<file path="src/rtl/display_text_parser.sv">
`default_nettype none
// ============================================================================
// Module      : display_text_parser
// Description : Byte-serial ASCII to 32-bit value parser. Rebuilds a value from
//               a hex, decimal, binary or raw-ASCII (4 byte) character field.
//               Ingress is valid/ready; results are a one-cycle done/error
//               pulse with data_out held between successes.
//               Build option PARSER_SIGN_EN: accept one leading '-' in decimal
//               mode and return the two's-complement result.
// Revision    : 1.0 - initial release
// ============================================================================
module display_text_parser #(
  parameter logic [7:0]  TERM_CHAR      = 8'h0A,
  parameter int unsigned TIMEOUT_CYCLES = 1024
) (
  input  logic        clk,
  input  logic        rst_n,
  input  logic        start,
  input  logic [1:0]  format_sel,
  input  logic [7:0]  char_in,
  input  logic        char_valid,
  output logic        char_ready,
  output logic [31:0] data_out,
  output logic        data_valid,
  output logic        parse_error,
  output logic        parse_busy
);

  localparam int unsigned TIMER_W = (TIMEOUT_CYCLES < 2) ? 1 : $clog2(TIMEOUT_CYCLES + 1);

  localparam logic [1:0] FMT_HEX = 2'b00;
  localparam logic [1:0] FMT_DEC = 2'b01;
  localparam logic [1:0] FMT_BIN = 2'b10;

  typedef enum logic [2:0] {
    S_IDLE  = 3'd0,
    S_PARSE = 3'd1,
    S_DRAIN = 3'd2,
    S_DONE  = 3'd3,
    S_ERR   = 3'd4
  } state_t;

  state_t               state_q, state_d;
  logic [31:0]          acc_q, acc_d;
  logic [31:0]          data_out_q, data_out_d;
  logic [5:0]           count_q, count_d;
  logic [1:0]           fmt_q, fmt_d;
  logic [TIMER_W-1:0]   timer_q, timer_d, timer_inc;

  logic        accept;
  logic        is_term;
  logic        is_dig;
  logic        is_af;
  logic [3:0]  nib;
  logic        nib_ok;
  logic [35:0] dec_sum;
  logic        dec_ovf;
  logic [31:0] digit_acc;
  logic [31:0] final_val;
  logic [5:0]  max_count;

`ifdef PARSER_SIGN_EN
  logic neg_q, neg_d;
  logic sign_accept;
`endif

  assign accept    = char_valid & char_ready;
  assign is_term   = (char_in == TERM_CHAR);
  assign is_dig    = (char_in >= 8'h30) && (char_in <= 8'h39);
  assign is_af     = ((char_in >= 8'h61) && (char_in <= 8'h66)) ||
                     ((char_in >= 8'h41) && (char_in <= 8'h46));
  assign timer_inc = timer_q + TIMER_W'(1);

  // acc*10 + digit, kept 36 bits wide so a 10th digit cannot wrap silently
  assign dec_sum = ({4'd0, acc_q} << 3) + ({4'd0, acc_q} << 1) + {32'd0, nib};

`ifdef PARSER_SIGN_EN
  assign sign_accept = (fmt_q == FMT_DEC) && (char_in == 8'h2D) && (count_q == 6'd0) && !neg_q;
  assign dec_ovf     = (dec_sum[35:32] != 4'd0) || (neg_q && (dec_sum[31:0] > 32'h8000_0000));
  assign final_val   = neg_q ? (32'd0 - acc_q) : acc_q;
`else
  assign dec_ovf     = (dec_sum[35:32] != 4'd0);
  assign final_val   = acc_q;
`endif

  // Character classification: digit value and legality for the latched format
  always_comb begin
    nib       = char_in[3:0];
    nib_ok    = 1'b0;
    max_count = 6'd4;
    case (fmt_q)
      FMT_HEX: begin
        nib_ok    = is_dig | is_af;
        max_count = 6'd8;
        if (is_af) nib = char_in[3:0] + 4'd9;
      end
      FMT_DEC: begin
        nib_ok    = is_dig;
        max_count = 6'd10;
      end
      FMT_BIN: begin
        nib_ok    = (char_in == 8'h30) || (char_in == 8'h31);
        max_count = 6'd32;
      end
      default: begin
        nib_ok    = 1'b0;
        max_count = 6'd4;
      end
    endcase
  end

  // Accumulator value after shifting in the current character
  always_comb begin
    digit_acc = acc_q;
    case (fmt_q)
      FMT_HEX: digit_acc = {acc_q[27:0], nib};
      FMT_DEC: digit_acc = dec_sum[31:0];
      FMT_BIN: digit_acc = {acc_q[30:0], nib[0]};
      default: digit_acc = {acc_q[23:0], char_in};
    endcase
  end

  // Next-state and datapath update for the parse FSM
  always_comb begin
    state_d    = state_q;
    acc_d      = acc_q;
    count_d    = count_q;
    fmt_d      = fmt_q;
    timer_d    = timer_q;
    data_out_d = data_out_q;
`ifdef PARSER_SIGN_EN
    neg_d      = neg_q;
`endif
    case (state_q)
      S_IDLE: begin
        if (start) begin
          state_d = S_PARSE;
          fmt_d   = format_sel;
          acc_d   = 32'd0;
          count_d = 6'd0;
          timer_d = '0;
`ifdef PARSER_SIGN_EN
          neg_d   = 1'b0;
`endif
        end
      end
      S_PARSE: begin
        if (accept) begin
          timer_d = '0;
          if (fmt_q == 2'b11) begin
            // raw ASCII: every byte is data, the 4th one completes the word
            acc_d   = digit_acc;
            count_d = count_q + 6'd1;
            if (count_q == 6'd3) begin
              state_d    = S_DONE;
              data_out_d = digit_acc;
            end
          end else if (is_term) begin
            if (count_q == 6'd0) begin
              state_d = S_DRAIN;
            end else begin
              state_d    = S_DONE;
              data_out_d = final_val;
            end
          end
`ifdef PARSER_SIGN_EN
          else if (sign_accept) begin
            neg_d = 1'b1;
          end
`endif
          else if (!nib_ok || (count_q == max_count) || ((fmt_q == FMT_DEC) && dec_ovf)) begin
            state_d = S_DRAIN;
          end else begin
            acc_d   = digit_acc;
            count_d = count_q + 6'd1;
          end
        end else if (TIMEOUT_CYCLES != 0) begin
          timer_d = timer_inc;
          if (timer_inc == TIMER_W'(TIMEOUT_CYCLES)) state_d = S_ERR;
        end
      end
      S_DRAIN: begin
        if (accept && is_term) state_d = S_ERR;
      end
      S_DONE:  state_d = S_IDLE;
      S_ERR:   state_d = S_IDLE;
      default: state_d = S_IDLE;
    endcase
  end

  // State and datapath registers
  always_ff @(posedge clk or negedge rst_n) begin
    if (!rst_n) begin
      state_q    <= S_IDLE;
      acc_q      <= 32'd0;
      data_out_q <= 32'd0;
      count_q    <= 6'd0;
      fmt_q      <= 2'b00;
      timer_q    <= '0;
`ifdef PARSER_SIGN_EN
      neg_q      <= 1'b0;
`endif
    end else begin
      state_q    <= state_d;
      acc_q      <= acc_d;
      data_out_q <= data_out_d;
      count_q    <= count_d;
      fmt_q      <= fmt_d;
      timer_q    <= timer_d;
`ifdef PARSER_SIGN_EN
      neg_q      <= neg_d;
`endif
    end
  end

  assign char_ready  = (state_q == S_PARSE) || (state_q == S_DRAIN);
  assign parse_busy  = (state_q == S_PARSE) || (state_q == S_DRAIN);
  assign data_valid  = (state_q == S_DONE);
  assign parse_error = (state_q == S_ERR);
  assign data_out    = data_out_q;

endmodule
`default_nettype wire

</file>
<file path="config.mk">
export PLATFORM = asap7
export DESIGN_NAME = display_text_parser
export DESIGN_NICKNAME = d
export VERILOG_FILES = /design/src/rtl/display_text_parser.sv
export SDC_FILE = /design/constraint.sdc
export NUM_CORES = 1
export LEC_CHECK = 0
export ABC_CLOCK_PERIOD_IN_PS = 520
export BUFFER_PORTS_ARGS = -buffer_cell BUFx2_ASAP7_75t_R
export CAP_MARGIN = 20
export CORE_UTILIZATION = 35
export CORNER = BC
export CTS_BUF_LIST = BUFx16f_ASAP7_75t_R
export DETAILED_ROUTE_END_ITERATION = 12
export MAX_ROUTING_LAYER = M5
export PLACE_DENSITY = 0.57
export SLEW_MARGIN = 40
export SYNTH_ARGS = -nofsm -noshare
export SYNTH_HDL_FRONTEND = slang
export SYNTH_SLANG_ARGS = --single-unit
</file>
<file path="constraint.sdc">
# times in ps, capacitances in fF
create_clock -name clk -period 520 [get_ports clk]
set_input_delay 78 -clock clk [delete_from_list [all_inputs] [get_ports clk]]
set_output_delay 78 -clock clk [all_outputs]
set_load 5 [all_outputs]
</file>
<file path="asap7_excerpts/config.mk">
# From asap7/config.mk (excerpt)
# The design's config.mk overrides what is set with ?=.
export DONT_USE_CELLS          = *x1p*_ASAP7* *xp*_ASAP7*
export DONT_USE_CELLS          += SDF* ICG*
export PLACE_DENSITY ?= 0.60
export MIN_ROUTING_LAYER       ?= M2
export MIN_CLK_ROUTING_LAYER   ?= M4
export MAX_ROUTING_LAYER       ?= M7
</file>
<file path="asap7_excerpts/tech.lef">
# From asap7/lef/asap7_tech_1x_201209.lef (excerpt)
LAYER M1
  TYPE ROUTING ;
  DIRECTION VERTICAL ;
  PITCH 0.036 ;
  WIDTH 0.018 ;
END M1
LAYER M2
  TYPE ROUTING ;
  DIRECTION HORIZONTAL ;
  WIDTH 0.018 ;
  PITCH 0.045 0.036 ;
END M2
LAYER M3
  TYPE ROUTING ;
  DIRECTION VERTICAL ;
  PITCH 0.036 ;
  WIDTH 0.018 ;
END M3
LAYER M4
  TYPE ROUTING ;
  DIRECTION HORIZONTAL ;
  PITCH 0.048 ;
  WIDTH 0.024 ;
END M4
LAYER M5
  TYPE ROUTING ;
  DIRECTION VERTICAL ;
  PITCH 0.048 ;
  WIDTH 0.024 ;
END M5
LAYER M6
  TYPE ROUTING ;
  DIRECTION HORIZONTAL ;
  PITCH 0.064 ;
  WIDTH 0.032 ;
END M6
LAYER M7
  TYPE ROUTING ;
  DIRECTION VERTICAL ;
  PITCH 0.064 ;
  WIDTH 0.032 ;
  TYPE ROUTING ;
  DIRECTION VERTICAL ;
END M7
# From asap7/lef/asap7sc7p5t_28_R_1x_220121a.lef (excerpt)
SITE asap7sc7p5t
  CLASS CORE ;
  SIZE 0.054 BY 0.270 ;
END asap7sc7p5t
</file>
<file path="asap7_excerpts/setRC.tcl">
# From asap7/setRC.tcl (excerpt)
# Resistance in kohm and capacitance in fF, per um of wire. Final timing uses extracted values instead.
set_layer_rc -layer M2 -resistance 4.62311E-02 -capacitance 1.84542E-01
set_layer_rc -layer M3 -resistance 3.63251E-02 -capacitance 1.53955E-01
set_layer_rc -layer M4 -resistance 2.03083E-02 -capacitance 1.89434E-01
set_layer_rc -layer M5 -resistance 1.93005E-02 -capacitance 1.71593E-01
set_layer_rc -layer M6 -resistance 1.18619E-02 -capacitance 1.76146E-01
set_layer_rc -layer M7 -resistance 1.25311E-02 -capacitance 1.47030E-01
set_wire_rc -signal -resistance 3.23151E-02 -capacitance 1.73323E-01
set_wire_rc -clock -resistance 5.13971E-02 -capacitance 1.44549E-01
</file>
<file path="asap7_excerpts/cells.lib">
/* Excerpt of the cell library that the flow read, with its values unchanged. Cells: for some kinds
   of gate, the type with the most instances after synthesis (run 1). Some cells of the worst setup
   path after synthesis (run 1) are included. Some of that path's arcs have their delay table, with
   only the index points near the path's slews and loads. Of an arc's conditions, only those that
   set its delay on the path are kept. All files have the units and conditions of the first. Other
   cells, attributes and tables are omitted. */
/* asap7/lib/NLDM/asap7sc7p5t_AO_RVT_FF_nldm_211120.lib.gz */
library (asap7sc7p5t_AO_RVT_FF_nldm_211120) {
  delay_model : table_lookup;
  capacitive_load_unit (1,ff);
  leakage_power_unit : "1pW";
  time_unit : "1ps";
  voltage_unit : "1V";
  input_threshold_pct_fall : 50;
  input_threshold_pct_rise : 50;
  nom_temperature : 0;
  nom_voltage : 0.77;
  output_threshold_pct_fall : 50;
  output_threshold_pct_rise : 50;
  slew_lower_threshold_pct_fall : 10;
  slew_lower_threshold_pct_rise : 10;
  slew_upper_threshold_pct_fall : 90;
  slew_upper_threshold_pct_rise : 90;
  operating_conditions (PVT_0P77V_0C) {
    process : 1;
    temperature : 0;
    voltage : 0.77;
  }
  lu_table_template (delay_template_7x7_x1) {
    variable_1 : input_net_transition;
    variable_2 : total_output_net_capacitance;
  }
  cell (AO211x2_ASAP7_75t_R) {
    area : 0.23328;
    pin (Y) {
      direction : output;
      function : "(A1 * A2) + (B) + (C)";
      timing () {
        related_pin : "A1";
        timing_sense : positive_unate;
        timing_type : combinational;
        cell_rise (delay_template_7x7_x1) {
          index_1 ("5, 10, 20, 40");
          index_2 ("1.44, 2.88, 5.76");
          values ( \
            "20.6643, 23.3756, 27.951", \
            "21.9543, 24.679, 29.2505", \
            "24.9326, 27.627, 32.1979", \
            "30.0757, 32.8025, 37.4103" \
          );
        }
      }
    }
    pin (A1) {
      direction : input;
      capacitance : 0.99904;
      rise_capacitance : 0.983469;
      fall_capacitance : 0.99904;
    }
    pin (A2) {
      direction : input;
      capacitance : 0.946684;
      rise_capacitance : 0.937693;
      fall_capacitance : 0.946684;
    }
    pin (B) {
      direction : input;
      capacitance : 0.903784;
      rise_capacitance : 0.888468;
      fall_capacitance : 0.903784;
    }
    pin (C) {
      direction : input;
      capacitance : 0.944065;
      rise_capacitance : 0.944065;
      fall_capacitance : 0.942056;
    }
  }
  cell (AO21x1_ASAP7_75t_R) {
    area : 0.08748;
    leakage_power () {
      value : 82.0151;
    }
    pin (Y) {
      direction : output;
      function : "(A1 * A2) + (B)";
    }
    pin (A1) {
      direction : input;
      capacitance : 0.620008;
      rise_capacitance : 0.620008;
      fall_capacitance : 0.611597;
    }
    pin (A2) {
      direction : input;
      capacitance : 0.634173;
      rise_capacitance : 0.634173;
      fall_capacitance : 0.634001;
    }
    pin (B) {
      direction : input;
      capacitance : 0.634463;
      rise_capacitance : 0.626818;
      fall_capacitance : 0.634463;
    }
  }
}
/* asap7/lib/NLDM/asap7sc7p5t_INVBUF_RVT_FF_nldm_220122.lib.gz */
library (asap7sc7p5t_INVBUF_RVT_FF_nldm_211120) {
  lu_table_template (delay_template_7x7_x1) {
    variable_1 : input_net_transition;
    variable_2 : total_output_net_capacitance;
  }
  cell (INVx1_ASAP7_75t_R) {
    area : 0.04374;
    leakage_power () {
      value : 32.6162;
    }
    pin (Y) {
      direction : output;
      function : "!A";
      timing () {
        related_pin : "A";
        timing_sense : negative_unate;
        timing_type : combinational;
        cell_rise (delay_template_7x7_x1) {
          index_1 ("10, 20, 40, 80");
          index_2 ("0.72, 1.44, 2.88");
          values ( \
            "6.61307, 8.77241, 12.5882", \
            "8.68634, 11.5546, 16.0743", \
            "11.5826, 15.3862, 21.4407", \
            "15.5679, 20.7902, 28.861" \
          );
        }
      }
    }
    pin (A) {
      direction : input;
      capacitance : 0.683716;
      rise_capacitance : 0.683678;
      fall_capacitance : 0.683716;
    }
  }
}
/* asap7/lib/NLDM/asap7sc7p5t_OA_RVT_FF_nldm_211120.lib.gz */
library (asap7sc7p5t_OA_RVT_FF_nldm_211120) {
  lu_table_template (delay_template_7x7_x1) {
    variable_1 : input_net_transition;
    variable_2 : total_output_net_capacitance;
  }
  cell (OAI22x1_ASAP7_75t_R) {
    area : 0.1458;
    pin (Y) {
      direction : output;
      function : "(!A1 * !A2) + (!B1 * !B2)";
      timing () {
        related_pin : "A2";
        timing_sense : negative_unate;
        timing_type : combinational;
        when : "(!A1 * B1 * !B2)";
        cell_rise (delay_template_7x7_x1) {
          index_1 ("5, 10, 20");
          index_2 ("0.72, 1.44");
          values ( \
            "7.37421, 9.38994", \
            "8.87031, 10.8412", \
            "11.1002, 13.6362" \
          );
        }
      }
    }
    pin (A1) {
      direction : input;
      capacitance : 1.19764;
      rise_capacitance : 1.18129;
      fall_capacitance : 1.19764;
    }
    pin (A2) {
      direction : input;
      capacitance : 1.33519;
      rise_capacitance : 1.33519;
      fall_capacitance : 1.33423;
    }
    pin (B1) {
      direction : input;
      capacitance : 1.10439;
      rise_capacitance : 1.10301;
      fall_capacitance : 1.10439;
    }
    pin (B2) {
      direction : input;
      capacitance : 1.24926;
      rise_capacitance : 1.24926;
      fall_capacitance : 1.23281;
    }
  }
}
/* asap7/lib/NLDM/asap7sc7p5t_SIMPLE_RVT_FF_nldm_211120.lib.gz */
library (asap7sc7p5t_SIMPLE_RVT_FF_nldm_250407) {
  lu_table_template (delay_template_7x7) {
    variable_1 : input_net_transition;
    variable_2 : total_output_net_capacitance;
  }
  cell (AND2x2_ASAP7_75t_R) {
    area : 0.08748;
    cell_leakage_power : 91.3895;
    leakage_power () {
      value : 91.3895;
    }
    pin (Y) {
      direction : output;
      function : "(A * B)";
    }
    pin (A) {
      direction : input;
      capacitance : 0.565527;
      rise_capacitance : 0.565527;
      fall_capacitance : 0.554236;
    }
    pin (B) {
      direction : input;
      capacitance : 0.577011;
      rise_capacitance : 0.576139;
      fall_capacitance : 0.577011;
    }
  }
  cell (FAx1_ASAP7_75t_R) {
    area : 0.20412;
    pin (CON) {
      direction : output;
      function : "(!A * !B) + (!A * !CI) + (!B * !CI)";
    }
    pin (SN) {
      direction : output;
      function : "(A * B * !CI) + (A * !B * CI) + (!A * B * CI) + (!A * !B * !CI)";
      timing () {
        related_pin : "CI";
        timing_sense : positive_unate;
        timing_type : combinational;
        when : "(!A * B)";
        cell_fall (delay_template_7x7) {
          index_1 ("5, 10");
          index_2 ("1.44, 2.88");
          values ( \
            "35.3848, 53.402", \
            "36.8233, 54.9027" \
          );
        }
      }
    }
    pin (A) {
      direction : input;
      capacitance : 2.04328;
      rise_capacitance : 2.04328;
      fall_capacitance : 2.0414;
    }
    pin (B) {
      direction : input;
      capacitance : 2.24198;
      rise_capacitance : 2.23871;
      fall_capacitance : 2.24198;
    }
    pin (CI) {
      direction : input;
      capacitance : 1.65129;
      rise_capacitance : 1.64904;
      fall_capacitance : 1.65129;
    }
  }
  cell (NAND2x1_ASAP7_75t_R) {
    area : 0.08748;
    cell_leakage_power : 73.0228;
    leakage_power () {
      value : 73.0228;
    }
    pin (Y) {
      direction : output;
      function : "(!A) + (!B)";
    }
    pin (A) {
      direction : input;
      capacitance : 1.07898;
      rise_capacitance : 1.07898;
      fall_capacitance : 1.04531;
    }
    pin (B) {
      direction : input;
      capacitance : 1.08055;
      rise_capacitance : 1.07894;
      fall_capacitance : 1.08055;
    }
  }
}
</file>
Use of the excerpt's cells after synthesis (run 1) --
Cells by type:
- AO21x1 | number 127, area 11.110 µm²
- INVx1 | number 100, area 4.374 µm²
- NAND2x1 | number 95, area 8.311 µm²
- AND2x2 | number 92, area 8.048 µm²
- AO211x2 | number 8, area 1.866 µm²
- OAI22x1 | number 6, area 0.875 µm²
- FAx1 | number 3, area 0.612 µm²
- types not in the excerpt (42) | number 779, area 110.546 µm²
- total | number 1210, area 145.742 µm²

Slew, load and delay along the worst setup path after synthesis (run 1) --
OpenSTA, ideal clock, no wires.
Start of the path: kind input port to flip-flop, arrival at the input port 78.0 ps
Arcs:
- BUFx2 | arc A to Y, transitions fall to fall, input transition 0.0 ps, fanout 8, load capacitance 6.10 fF, cell delay 18.2 ps, output arrival 96.2 ps
- OR3x1 | arc C to Y, transitions fall to fall, input transition 18.1 ps, fanout 2, load capacitance 1.90 fF, cell delay 25.9 ps, output arrival 122.2 ps
- OA211x2 | arc A2 to Y, transitions fall to fall, input transition 14.4 ps, fanout 4, load capacitance 2.74 fF, cell delay 27.4 ps, output arrival 149.6 ps
- OR2x2 | arc B to Y, transitions fall to fall, input transition 14.6 ps, fanout 1, load capacitance 1.65 fF, cell delay 19.5 ps, output arrival 169.0 ps
- FAx1 | arc CI to SN, transitions fall to fall, input transition 8.6 ps, fanout 3, load capacitance 1.98 fF, cell delay 43.2 ps, output arrival 212.2 ps
- INVx1 | arc A to Y, transitions fall to rise, input transition 37.6 ps, fanout 1, load capacitance 2.04 fF, cell delay 17.4 ps, output arrival 229.6 ps
- FAx1 | arc A to CON, transitions rise to fall, input transition 21.4 ps, fanout 4, load capacitance 3.37 fF, cell delay 25.6 ps, output arrival 255.1 ps
- OR2x2 | arc B to Y, transitions fall to fall, input transition 41.2 ps, fanout 2, load capacitance 2.32 fF, cell delay 27.1 ps, output arrival 282.2 ps
- NAND2x1 | arc B to Y, transitions fall to rise, input transition 11.2 ps, fanout 2, load capacitance 1.00 fF, cell delay 8.9 ps, output arrival 291.2 ps
- AO221x1 | arc B2 to Y, transitions rise to rise, input transition 12.7 ps, fanout 2, load capacitance 2.07 fF, cell delay 22.7 ps, output arrival 313.8 ps
- AO211x2 | arc A1 to Y, transitions rise to rise, input transition 17.4 ps, fanout 1, load capacitance 0.96 fF, cell delay 23.3 ps, output arrival 337.1 ps
- AOI221x1 | arc B1 to Y, transitions rise to fall, input transition 8.2 ps, fanout 3, load capacitance 2.30 fF, cell delay 17.7 ps, output arrival 354.8 ps
- OA211x2 | arc A2 to Y, transitions fall to fall, input transition 32.4 ps, fanout 2, load capacitance 2.08 fF, cell delay 31.3 ps, output arrival 386.2 ps
- OA221x2 | arc B2 to Y, transitions fall to fall, input transition 12.9 ps, fanout 2, load capacitance 1.49 fF, cell delay 25.1 ps, output arrival 411.3 ps
- AO221x1 | arc C to Y, transitions fall to fall, input transition 10.2 ps, fanout 1, load capacitance 0.56 fF, cell delay 21.6 ps, output arrival 432.8 ps
- AO32x1 | arc A1 to Y, transitions fall to fall, input transition 8.0 ps, fanout 1, load capacitance 1.33 fF, cell delay 21.7 ps, output arrival 454.5 ps
- BUFx6f | arc A to Y, transitions fall to fall, input transition 11.6 ps, fanout 10, load capacitance 7.29 fF, cell delay 16.2 ps, output arrival 470.8 ps
- BUFx6f | arc A to Y, transitions fall to fall, input transition 9.7 ps, fanout 10, load capacitance 7.60 fF, cell delay 15.7 ps, output arrival 486.5 ps
- OA221x2 | arc B2 to Y, transitions fall to fall, input transition 9.9 ps, fanout 1, load capacitance 1.33 fF, cell delay 23.9 ps, output arrival 510.4 ps
- OAI22x1 | arc A2 to Y, transitions fall to rise, input transition 9.8 ps, fanout 1, load capacitance 0.62 fF, cell delay 8.6 ps, output arrival 519.0 ps
End of the path: arrival 519.0 ps, data required time 504.4 ps, path slack -14.6 ps

==> flow_summary.toml, run 1 <==
[timing]
fmax_mhz = 1966
period_needed_ps = 508.5
worst_clock_skew_ps = 4.574
rsz0062_at_grt = "yes"
hold_viol = 0
period_share_pct = 97.79
setup_viol = 0
setup_ws_ps = 11.47
timing.hold.ws_ps = 39.83
max-slew-margin-rel_pct = 37.50
setup_tns_ps = 0
worst_pin_slew_ps = 200.0
final_max_slew_viol_count = 0

[logic_synthesis]
synth_comb_area_leader = "compound AO/OA/AOI/OAI gates"
synth_cell_types = 49
seq_area_frac_synth_pct = 22.37
synth_xor_xnor_area_share_pct = 10.47
avgSynthCellArea_um2 = 0.1204
synth_area_um2 = 145.7
ys.warnings.count = 1
synth_seq_cells = 86
yosys_most_used_dff = "DFFASRHQNx1"
synthArstFlopShare_pct = 100.0
synth-simple-area-share_pct = 24.56
synthAdderAreaFrac_pct = 2.041
syn_inst = 1210
synth_compound_area_share_pct = 31.62

[detailed_routing]
drt_iter0_markers = 298
drtAntennaViolNets = 0
vias_per_cell = 7.847
vias = 11570
avgRoutedWirePerCell_um = 2.539
wl_um = 3742
first_pass_iters = 4
remaining_drc_errors = 0

[placement]
gp_congestion = 0.6379
place_ws_ps = -33.57
post_dp_cell_area_um2 = 154.3
portBuffers = 49
post-dp-hpwl_um = 2691
place_inst = 1449

[setup_path]
cp_slowest_stage_delay_ps = 47
crit_fanout = 7
crit_top_cell = "OA211x2"
crit_type = "reg -> reg"
cp.buffers_inverters = 2
cpLargestDelayFamily = "compound AO/OA/AOI/OAI gates"
worstPathRequired_ps = 554
crit_slowest_cell = "DFFASRHQNx1"
r2r-start = "fmt_q[1]"
crit_arrival_ps = 542
end_kind = "flip-flop"
cp-startpoint = "fmt_q[1]"
cp-start-kind = "flip-flop"
crit_chain = "NAND2x1 > OR3x1 > NOR2x1 > OA211x2 > OR2x2 > FAx1 > INVx1 > FAx1 > OR2x2 > NAND2x1 > AO221x1 > AO211x2 > AOI221x1 > OA211x2 > OA221x2 > AO221x1 > AO32x2 > BUFx4 > OA211x2 > AO21x1"

[floorplanning]
core_area_um2 = 412.3
initial_core_util_pct = 35.35
die_w_um = 22.41
ios = 50
fp.dieH_um = 22.41
rows = 75
dieArea_um2 = 502.0

[cells_and_area]
layout-drive-gt1-share_pct = 41.77
nets = 1336
layout.cells.non_filler = 1474
antenna_cells = 0
utilization_pct = 38.45
seq_area_um2 = 32.60
syn_to_final_growth_pct = 8.763
design_area_um2 = 158.5
layout_commonest_cell = "AO21x1"
final_cell_mix = "127 x AO21x1, 101 x INVx1, 95 x NAND2x1"
nFillCells = 2071
multiInputGateArea_um2 = 100.1

[pwr]
p_comb_share_pct = 68.8
power.leakage_nw = 102.9
p_sw_share_pct = 46.04
p_per_area_nw_per_um2 = 15910
p_int_mw = 1.361
p_clk_share_pct = 10.7
seqPwrFrac_pct = 20.5
switching_power_mw = 1.161
max-vdd-ir-drop_mv = 5.426
power_mw = 2.522

[grt]
grt_max_degree = 73
grtUsagem2_pct = 22.64
grt_pass1_wl_um = 5684
grtUsageTotal_pct = 11.49
m3_usage_pct = 17.20
grt_remaining_overflow = 0
gr-max-usage-layer = "M2"
grt_pass1_vias = 10080
gr-usage-m4_pct = 1.843

[job]
cap_violations = 0

[status]
outcome = "complete, no violations"

[cts]
h-tree-depth = 3
ctsHoldBuffers = 0
cts_buffers = 9
clk_latency_ps = 41
clk_pin_slew_ps = 11
clockBufferDepth = 2
cts_tree = "built"
clock-sinks = 86
cts-root-buf = "BUFx16f"

[min_path]
worstHoldPathType = "reg -> reg"
hold_start = "data_out[0]"
## path summary, 6_finish.rpt
path                                endpoint  slack (ps)  cells past startpoint
worst max-delay path                acc_q[2]          11                     20
max in group asynchronous         count_q[0]         373                      2
worst min-delay path             data_out[0]          40                      1
worst min register to register   data_out[0]          40                      1
min in group asynchronous       data_out[11]          58                      1
worst max register to register      acc_q[2]          11                     20
## worst reg2reg max path, stage by stage (launching register included)
cell	delay, ps
DFFASRHQNx1	47
NAND2x1	17
OR3x1	17
NOR2x1	12
OA211x2	29
OR2x2	19
FAx1	46
INVx1	17
FAx1	23
OR2x2	26
NAND2x1	10
AO221x1	23
AO211x2	22
AOI221x1	15
OA211x2	31
OA221x2	26
AO221x1	23
AO32x2	30
BUFx4	27
OA211x2	25
AO21x1	16
## sequential cells by signal (all words and copies together) (netlist names)
signal,flops
data_out,32
timer_q,11
count_q,6
acc_q,32
state_q,3
fmt_q,2
## what timing repair did
action	in CTS	in global routing
pin swaps	1	11
resized for setup	0	3
setup buffers	1	6
setup endpoints to repair	1	39
gates cloned	0	2
## cell type report
type	instances	area share [%]
Clock buffer	9	1.821
Clock inverter	7	0.2575
Inverter	102	2.897
Multi-Input combinational cell	921	63.17
Sequential cell	86	20.57
Tap cell	150	2.759
Tie cell	86	2.373
Timing Repair Buffer	113	6.153
## metal layers
layer	wire, µm	share of wire, %
M2	1586	42
M3	1781	48
M4	324	8.7
M5	50	1.3
M6	0	0
M7	0	0
## logic make-up (layout without fill, tap and decap cells)
kind of cell,after synthesis,count (layout)
and+or+nand+nor,403,403
AOI/OAI and AO/OA,402,402
buffers and inverters,202,231
xor gates and xnor gates,95,95
DFF,86,86
adders and majority gates,21,21
other,1,86
## power groups by stage
stage	Clock [mW]	Combinational [mW]	Sequential, mW
floorplan	0	1.62	0.413
global placement	0	1.71	0.521
detailed placement	0	1.72	0.521
CTS	0.273	1.72	0.517
global route	0.280	1.80	0.527
finish	0.270	1.73	0.518
## Yosys cell counts, drive strengths merged (3+ instances only)
library cell | number | area (µm²)
AO21 | 131 | 11.52
INV | 102 | 4.491
BUF | 100 | 8.486
NAND2 | 96 | 8.456
AND2 | 92 | 8.048
DFFASRHQN | 86 | 32.60
OA21 | 75 | 7.655
OA211 | 69 | 8.048
XNOR2 | 65 | 10.44
NOR2 | 56 | 4.899
OR3 | 52 | 4.564
AND3 | 44 | 3.849
OR2 | 39 | 3.412
XOR2 | 30 | 4.826
OAI21 | 29 | 3.383
AO221 | 23 | 3.353
MAJ | 18 | 2.362
AOI21 | 16 | 1.866
OR4 | 10 | 1.021
AND4 | 9 | 0.9185
AO211 | 8 | 1.866
AO22 | 7 | 0.9185
AO32 | 7 | 0.8165
AO31 | 6 | 1.400
OAI22 | 6 | 0.8748
OA22 | 5 | 0.7290
AOI22 | 4 | 0.5832
OA221 | 4 | 0.9331
AOI211 | 3 | 0.5249
FA | 3 | 0.6124
OR5 | 3 | 0.3499
No activity file was read; power rests on OpenSTA's default activity.
==> run 2: changes to the inputs <==
--- a/config.mk
+++ b/config.mk
@@ -13,7 +13,7 @@
 export CTS_BUF_LIST = BUFx16f_ASAP7_75t_R
 export DETAILED_ROUTE_END_ITERATION = 12
 export MAX_ROUTING_LAYER = M5
-export PLACE_DENSITY = 0.57
+export PLACE_DENSITY = 0.61
 export SLEW_MARGIN = 40
 export SYNTH_ARGS = -nofsm -noshare
 export SYNTH_HDL_FRONTEND = slang
==> flow_summary.toml, run 2 (synthesis gave the netlist of run 1 again) <==
[job]
cap_violations = 0

[setup_path]
reg2reg_to = "count_q[3]"
r2r_setup_slack_ps = 5
worstPathRequired_ps = 543
crit_type = "reg -> reg"
r2r_cells = 20
cp-start-kind = "flip-flop"
r2r-start = "fmt_q[0]"
cp-startpoint = "fmt_q[0]"
crit_arrival_ps = 538
end_kind = "flip-flop"
crit_fanout = 15

[min_path]
worstHoldPathType = "in -> async"

[placement]
post-dp-hpwl_um = 2650
gp_congestion = 0.6621
portBuffers = 49
place_inst = 1448

[detailed_routing]
drt-m2-wl_um = 1521
avgRoutedWirePerCell_um = 2.507
m4_wirelength_um = 396
remaining_drc_errors = 0
wl_m3_um = 1749
first_pass_iters = 4
drt_iter0_markers = 205
drtAntennaViolNets = 0
vias = 11630
vias_per_cell = 7.885
wl_um = 3698

[timing]
hold_viol = 0
period_needed_ps = 515.1
rsz0062_at_grt = "yes"
final_max_slew_viol_count = 0
worst_clock_skew_ps = 5.320
max-slew-margin-rel_pct = 33.57
worst_pin_slew_ps = 212.6
setup_viol = 0
timing.hold.ws_ps = 39.15
fmax_mhz = 1942
period_share_pct = 99.05

[cts]
cts_tree = "built"
ctsHoldBuffers = 0
h-tree-depth = 3
clk_pin_slew_ps = 12
clockBufferDepth = 2
clock-sinks = 86
cts-root-buf = "BUFx16f"
clk_latency_ps = 41
cts_buffers = 9

[cells_and_area]
layout_commonest_cell = "AO21x1"
nets = 1337
utilization_pct = 38.56
seq_area_um2 = 32.60
antenna_cells = 0
syn_to_final_growth_pct = 9.083
multiInputGateArea_um2 = 100.1
layout.cells.non_filler = 1475
layout-drive-gt1-share_pct = 41.96
nFillCells = 2094
final_cell_mix = "127 x AO21x1, 99 x INVx1, 95 x NAND2x1"

[floorplanning]
ios = 50
fp.dieH_um = 22.41
core_area_um2 = 412.3
rows = 75
die_w_um = 22.41
initial_core_util_pct = 35.35
dieArea_um2 = 502.0

[pwr]
p_per_area_nw_per_um2 = 15950
power.leakage_nw = 103.3
power_mw = 2.536
max-vdd-ir-drop_mv = 4.974

[grt]
grt_pass1_vias = 10060
grt_pass1_wl_um = 5577
grt_remaining_overflow = 0
grtUsageTotal_pct = 11.24
grt_max_degree = 73

[status]
outcome = "complete, no violations"
## run 2: repair_timing
item,in CTS,in global routing
setup endpoints to repair,16,39
setup buffers,2,6
resized for setup,0,4
gates cloned,0,1
pin swaps,2,6
endpoints found under the hold margin,0,0
## run 2: layout make-up
cell class              instances  area share [%]
clock inverters                 7          0.3668
multi-input cells             921           62.99
repair buffers                114           6.319
well taps                     150           2.751
clock buffers                   9           1.816
inverters                     102           2.889
flip-flops and latches         86           20.51
tie cells                      86           2.366
## run 2: worst max-delay path, stage by stage, from the launching register on
cell	delay, ps
DFFASRHQNx1	44
NAND2x1	16
OR3x1	18
NOR2x1	13
OA211x2	29
OR2x2	19
FAx1	47
INVx1	16
FAx1	24
OR2x2	25
NAND2x1	11
AO221x1	23
AO211x2	23
AOI221x1	19
OA211x2	30
OA221x2	25
AO221x1	22
AO32x2	32
BUFx6f	21
OA211x2	26
OAI22x1	9
## run 2: how the worst max path moves through the flow
| stage | end | slack (ps) | cells past startpoint |
|---|---|---|---|
| 4_1_cts | acc_q[14] | 1 | 20 |
| 5_1_grt | count_q[2] | -8 | 20 |
| 6_report | count_q[3] | 5 | 20 |
| 2_1_floorplan | acc_q[31] | -4 | 21 |
| 3_3_place_gp | acc_q[9] | -29 | 21 |
| 3_5_place_dp | acc_q[9] | -36 | 21 |
## run 2: layer usage
metal	global-route usage [%]	share of wire, %	up-vias
M7	-	0	-
M6	-	0	0
M5	0.9092	0.84	0
M4	2.158	11	43
M3	16.97	47	757
M2	21.95	41	6511
M1	-	-	4320
## run 2: report_power, final
group          internal (mW)  switching, mW
Clock                  0.164          0.116
Combinational          0.852          0.887
Sequential             0.348          0.168
Total                   1.37           1.17
## run 2: metrics by stage
| step | instance area [µm²] | setup WS [ps] | setup TNS, ps |
|---|---|---|---|
| final | 159.0 | 4.945 | 0 |
| after global routing | 159.0 | -8.436 | -95.31 |
| after CTS | 157.7 | 1.236 | 0 |
| after detailed placement | 154.1 | -35.58 | -1245 |
| after global placement | 154.1 | -28.62 | -974.3 |
| after floorplan | 149.8 | -3.995 | -15.21 |
==> run 3: changes to the inputs <==
--- a/config.mk
+++ b/config.mk
@@ -11,9 +11,11 @@
 export CORE_UTILIZATION = 35
 export CORNER = BC
 export CTS_BUF_LIST = BUFx16f_ASAP7_75t_R
+export CTS_CLUSTER_SIZE = 16
 export DETAILED_ROUTE_END_ITERATION = 12
 export MAX_ROUTING_LAYER = M5
 export PLACE_DENSITY = 0.61
+export RECOVER_POWER = 100
 export SLEW_MARGIN = 40
 export SYNTH_ARGS = -nofsm -noshare
 export SYNTH_HDL_FRONTEND = slang
==> flow_summary.toml, run 3 (synthesis gave the netlist of run 1 again) <==
[status]
outcome = "complete, no violations"

[setup_path]
r2r-start = "fmt_q[0]"
worstSetupEndpoint = "count_q[3]"
crit_type = "reg -> reg"
worstPathRequired_ps = 543
end_kind = "flip-flop"
crit_fanout = 15
r2r_cells = 20
cp-startpoint = "fmt_q[0]"
reg2reg_to = "count_q[3]"
crit_arrival_ps = 537
r2r_setup_slack_ps = 6
cp-start-kind = "flip-flop"

[placement]
place_inst = 1448
place_ws_ps = -35.58
post-dp-hpwl_um = 2650
portBuffers = 49
gp_congestion = 0.6621

[timing]
rsz0062_at_grt = "yes"
period_needed_ps = 513.9
final_max_slew_viol_count = 0
setup_tns_ps = 0
period_share_pct = 98.82
max-slew-margin-rel_pct = 3.223
worst_pin_slew_ps = 309.7
setup_ws_ps = 6.140
worst_clock_skew_ps = 4.676
fmax_mhz = 1946
hold_viol = 0
setup_viol = 0

[min_path]
worstHoldPathType = "in -> async"

[cts]
clk_latency_ps = 41
h-tree-depth = 3
clockBufferDepth = 2
cts_buffers = 9
clock-sinks = 86
ctsHoldBuffers = 0
clk_pin_slew_ps = 12
cts_tree = "built"
cts-root-buf = "BUFx16f"

[floorplanning]
dieArea_um2 = 502.0
core_area_um2 = 412.3
initial_core_util_pct = 35.35
rows = 75
ios = 50
fp.dieH_um = 22.41
die_w_um = 22.41

[detailed_routing]
vias_per_cell = 7.832
vias = 11550
remaining_drc_errors = 0
drtAntennaViolNets = 0
wl_um = 3702
first_pass_iters = 4
avgRoutedWirePerCell_um = 2.510
drt_iter0_markers = 288

[cells_and_area]
layout.cells.non_filler = 1475
antenna_cells = 0
layout-drive-gt1-share_pct = 41.96
layout_commonest_cell = "AO21x1"
nets = 1337
nFillCells = 2097
utilization_pct = 38.41
final_cell_mix = "127 x AO21x1, 99 x INVx1, 95 x NAND2x1"
syn_to_final_growth_pct = 8.653

[pwr]
max-vdd-ir-drop_mv = 4.802
p_per_area_nw_per_um2 = 16050
power.leakage_nw = 102.4

[job]
cap_violations = 0

[grt]
grt_pass1_wl_um = 5577
grtUsageTotal_pct = 11.24
grt_pass1_vias = 10060
grt_max_degree = 73
grt_remaining_overflow = 0
[run 3: cell types whose count changed in the layout (fill, tap and decap cells not counted)]
| cell | delta |
|---|---|
| BUFx12 | -1 |
| BUFx6f | -2 |
| BUFx2 | +9 |
| BUFx16f | -1 |
| BUFx3 | -5 |
[run 3: final cells by class]
type	instances	area [µm²]	share of cell area, %
clock inverter	7	0.5832	0.3683
tap	150	4.374	2.762
timing repair buffer	114	9.419	5.948
multi-input combinational	921	100.1	63.24
clock buffer	9	2.887	1.823
tie	86	3.762	2.375
inverter	102	4.593	2.900
sequential	86	32.60	20.59
[run 3: worst max-delay path, cell delays in order, from the launching register on]
cell	delay [ps]
DFFASRHQNx1	44
NAND2x1	16
OR3x1	18
NOR2x1	13
OA211x2	29
OR2x2	19
FAx1	46
INVx1	16
FAx1	24
OR2x2	25
NAND2x1	11
AO221x1	24
AO211x2	22
AOI221x1	18
OA211x2	30
OA221x2	25
AO221x1	22
AO32x2	32
BUFx6f	21
OA211x2	26
OAI22x1	9
[run 3: per-layer routing]
metal / routed length (µm) / vias to the layer above / track usage (%)
M7: 0 / - / -
M6: 0 / 0 / -
M5: 28 / 0 / 0.9092
M4: 392 / 34 / 2.158
M3: 1755 / 701 / 16.97
M2: 1526 / 6497 / 21.95
M1: - / 4320 / -
[run 3: repair_timing]
item	4_1_cts	5_1_grt
setup endpoints to repair	16	39
gates resized for setup	0	4
gates cloned	0	1
pin swaps	2	6
setup buffers	2	6
[run 3: worst min-delay path by stage]
stage	cells past startpoint	endpoint	slack (ps)
final	1	data_out[6]	37
after CTS	1	data_out[3]	40
after floorplan	1	data_out[0]	38
after detailed placement	1	data_out[3]	40
after global placement	1	data_out[3]	39
after global routing	1	data_out[7]	35
[run 3: through the flow]
stage / total power [mW] / hold WS (ps) / cell area (µm²)
6_report: 2.542 / 36.89 / 158.4
3_5_place_dp: 2.231 / 39.81 / 154.1
2_1_floorplan: 2.036 / 38.04 / 149.8
3_3_place_gp: 2.224 / 39.27 / 154.1
4_1_cts: 2.517 / 40.19 / 157.7
5_1_grt: 2.621 / 34.79 / 158.4
[run 3: where the power goes]
part	switching, mW	leakage [nW]	internal, mW	total [mW]
combinational	0.888	89.8	0.857	1.74
clock	0.116	3.36	0.164	0.281
sequential	0.168	9.24	0.348	0.517
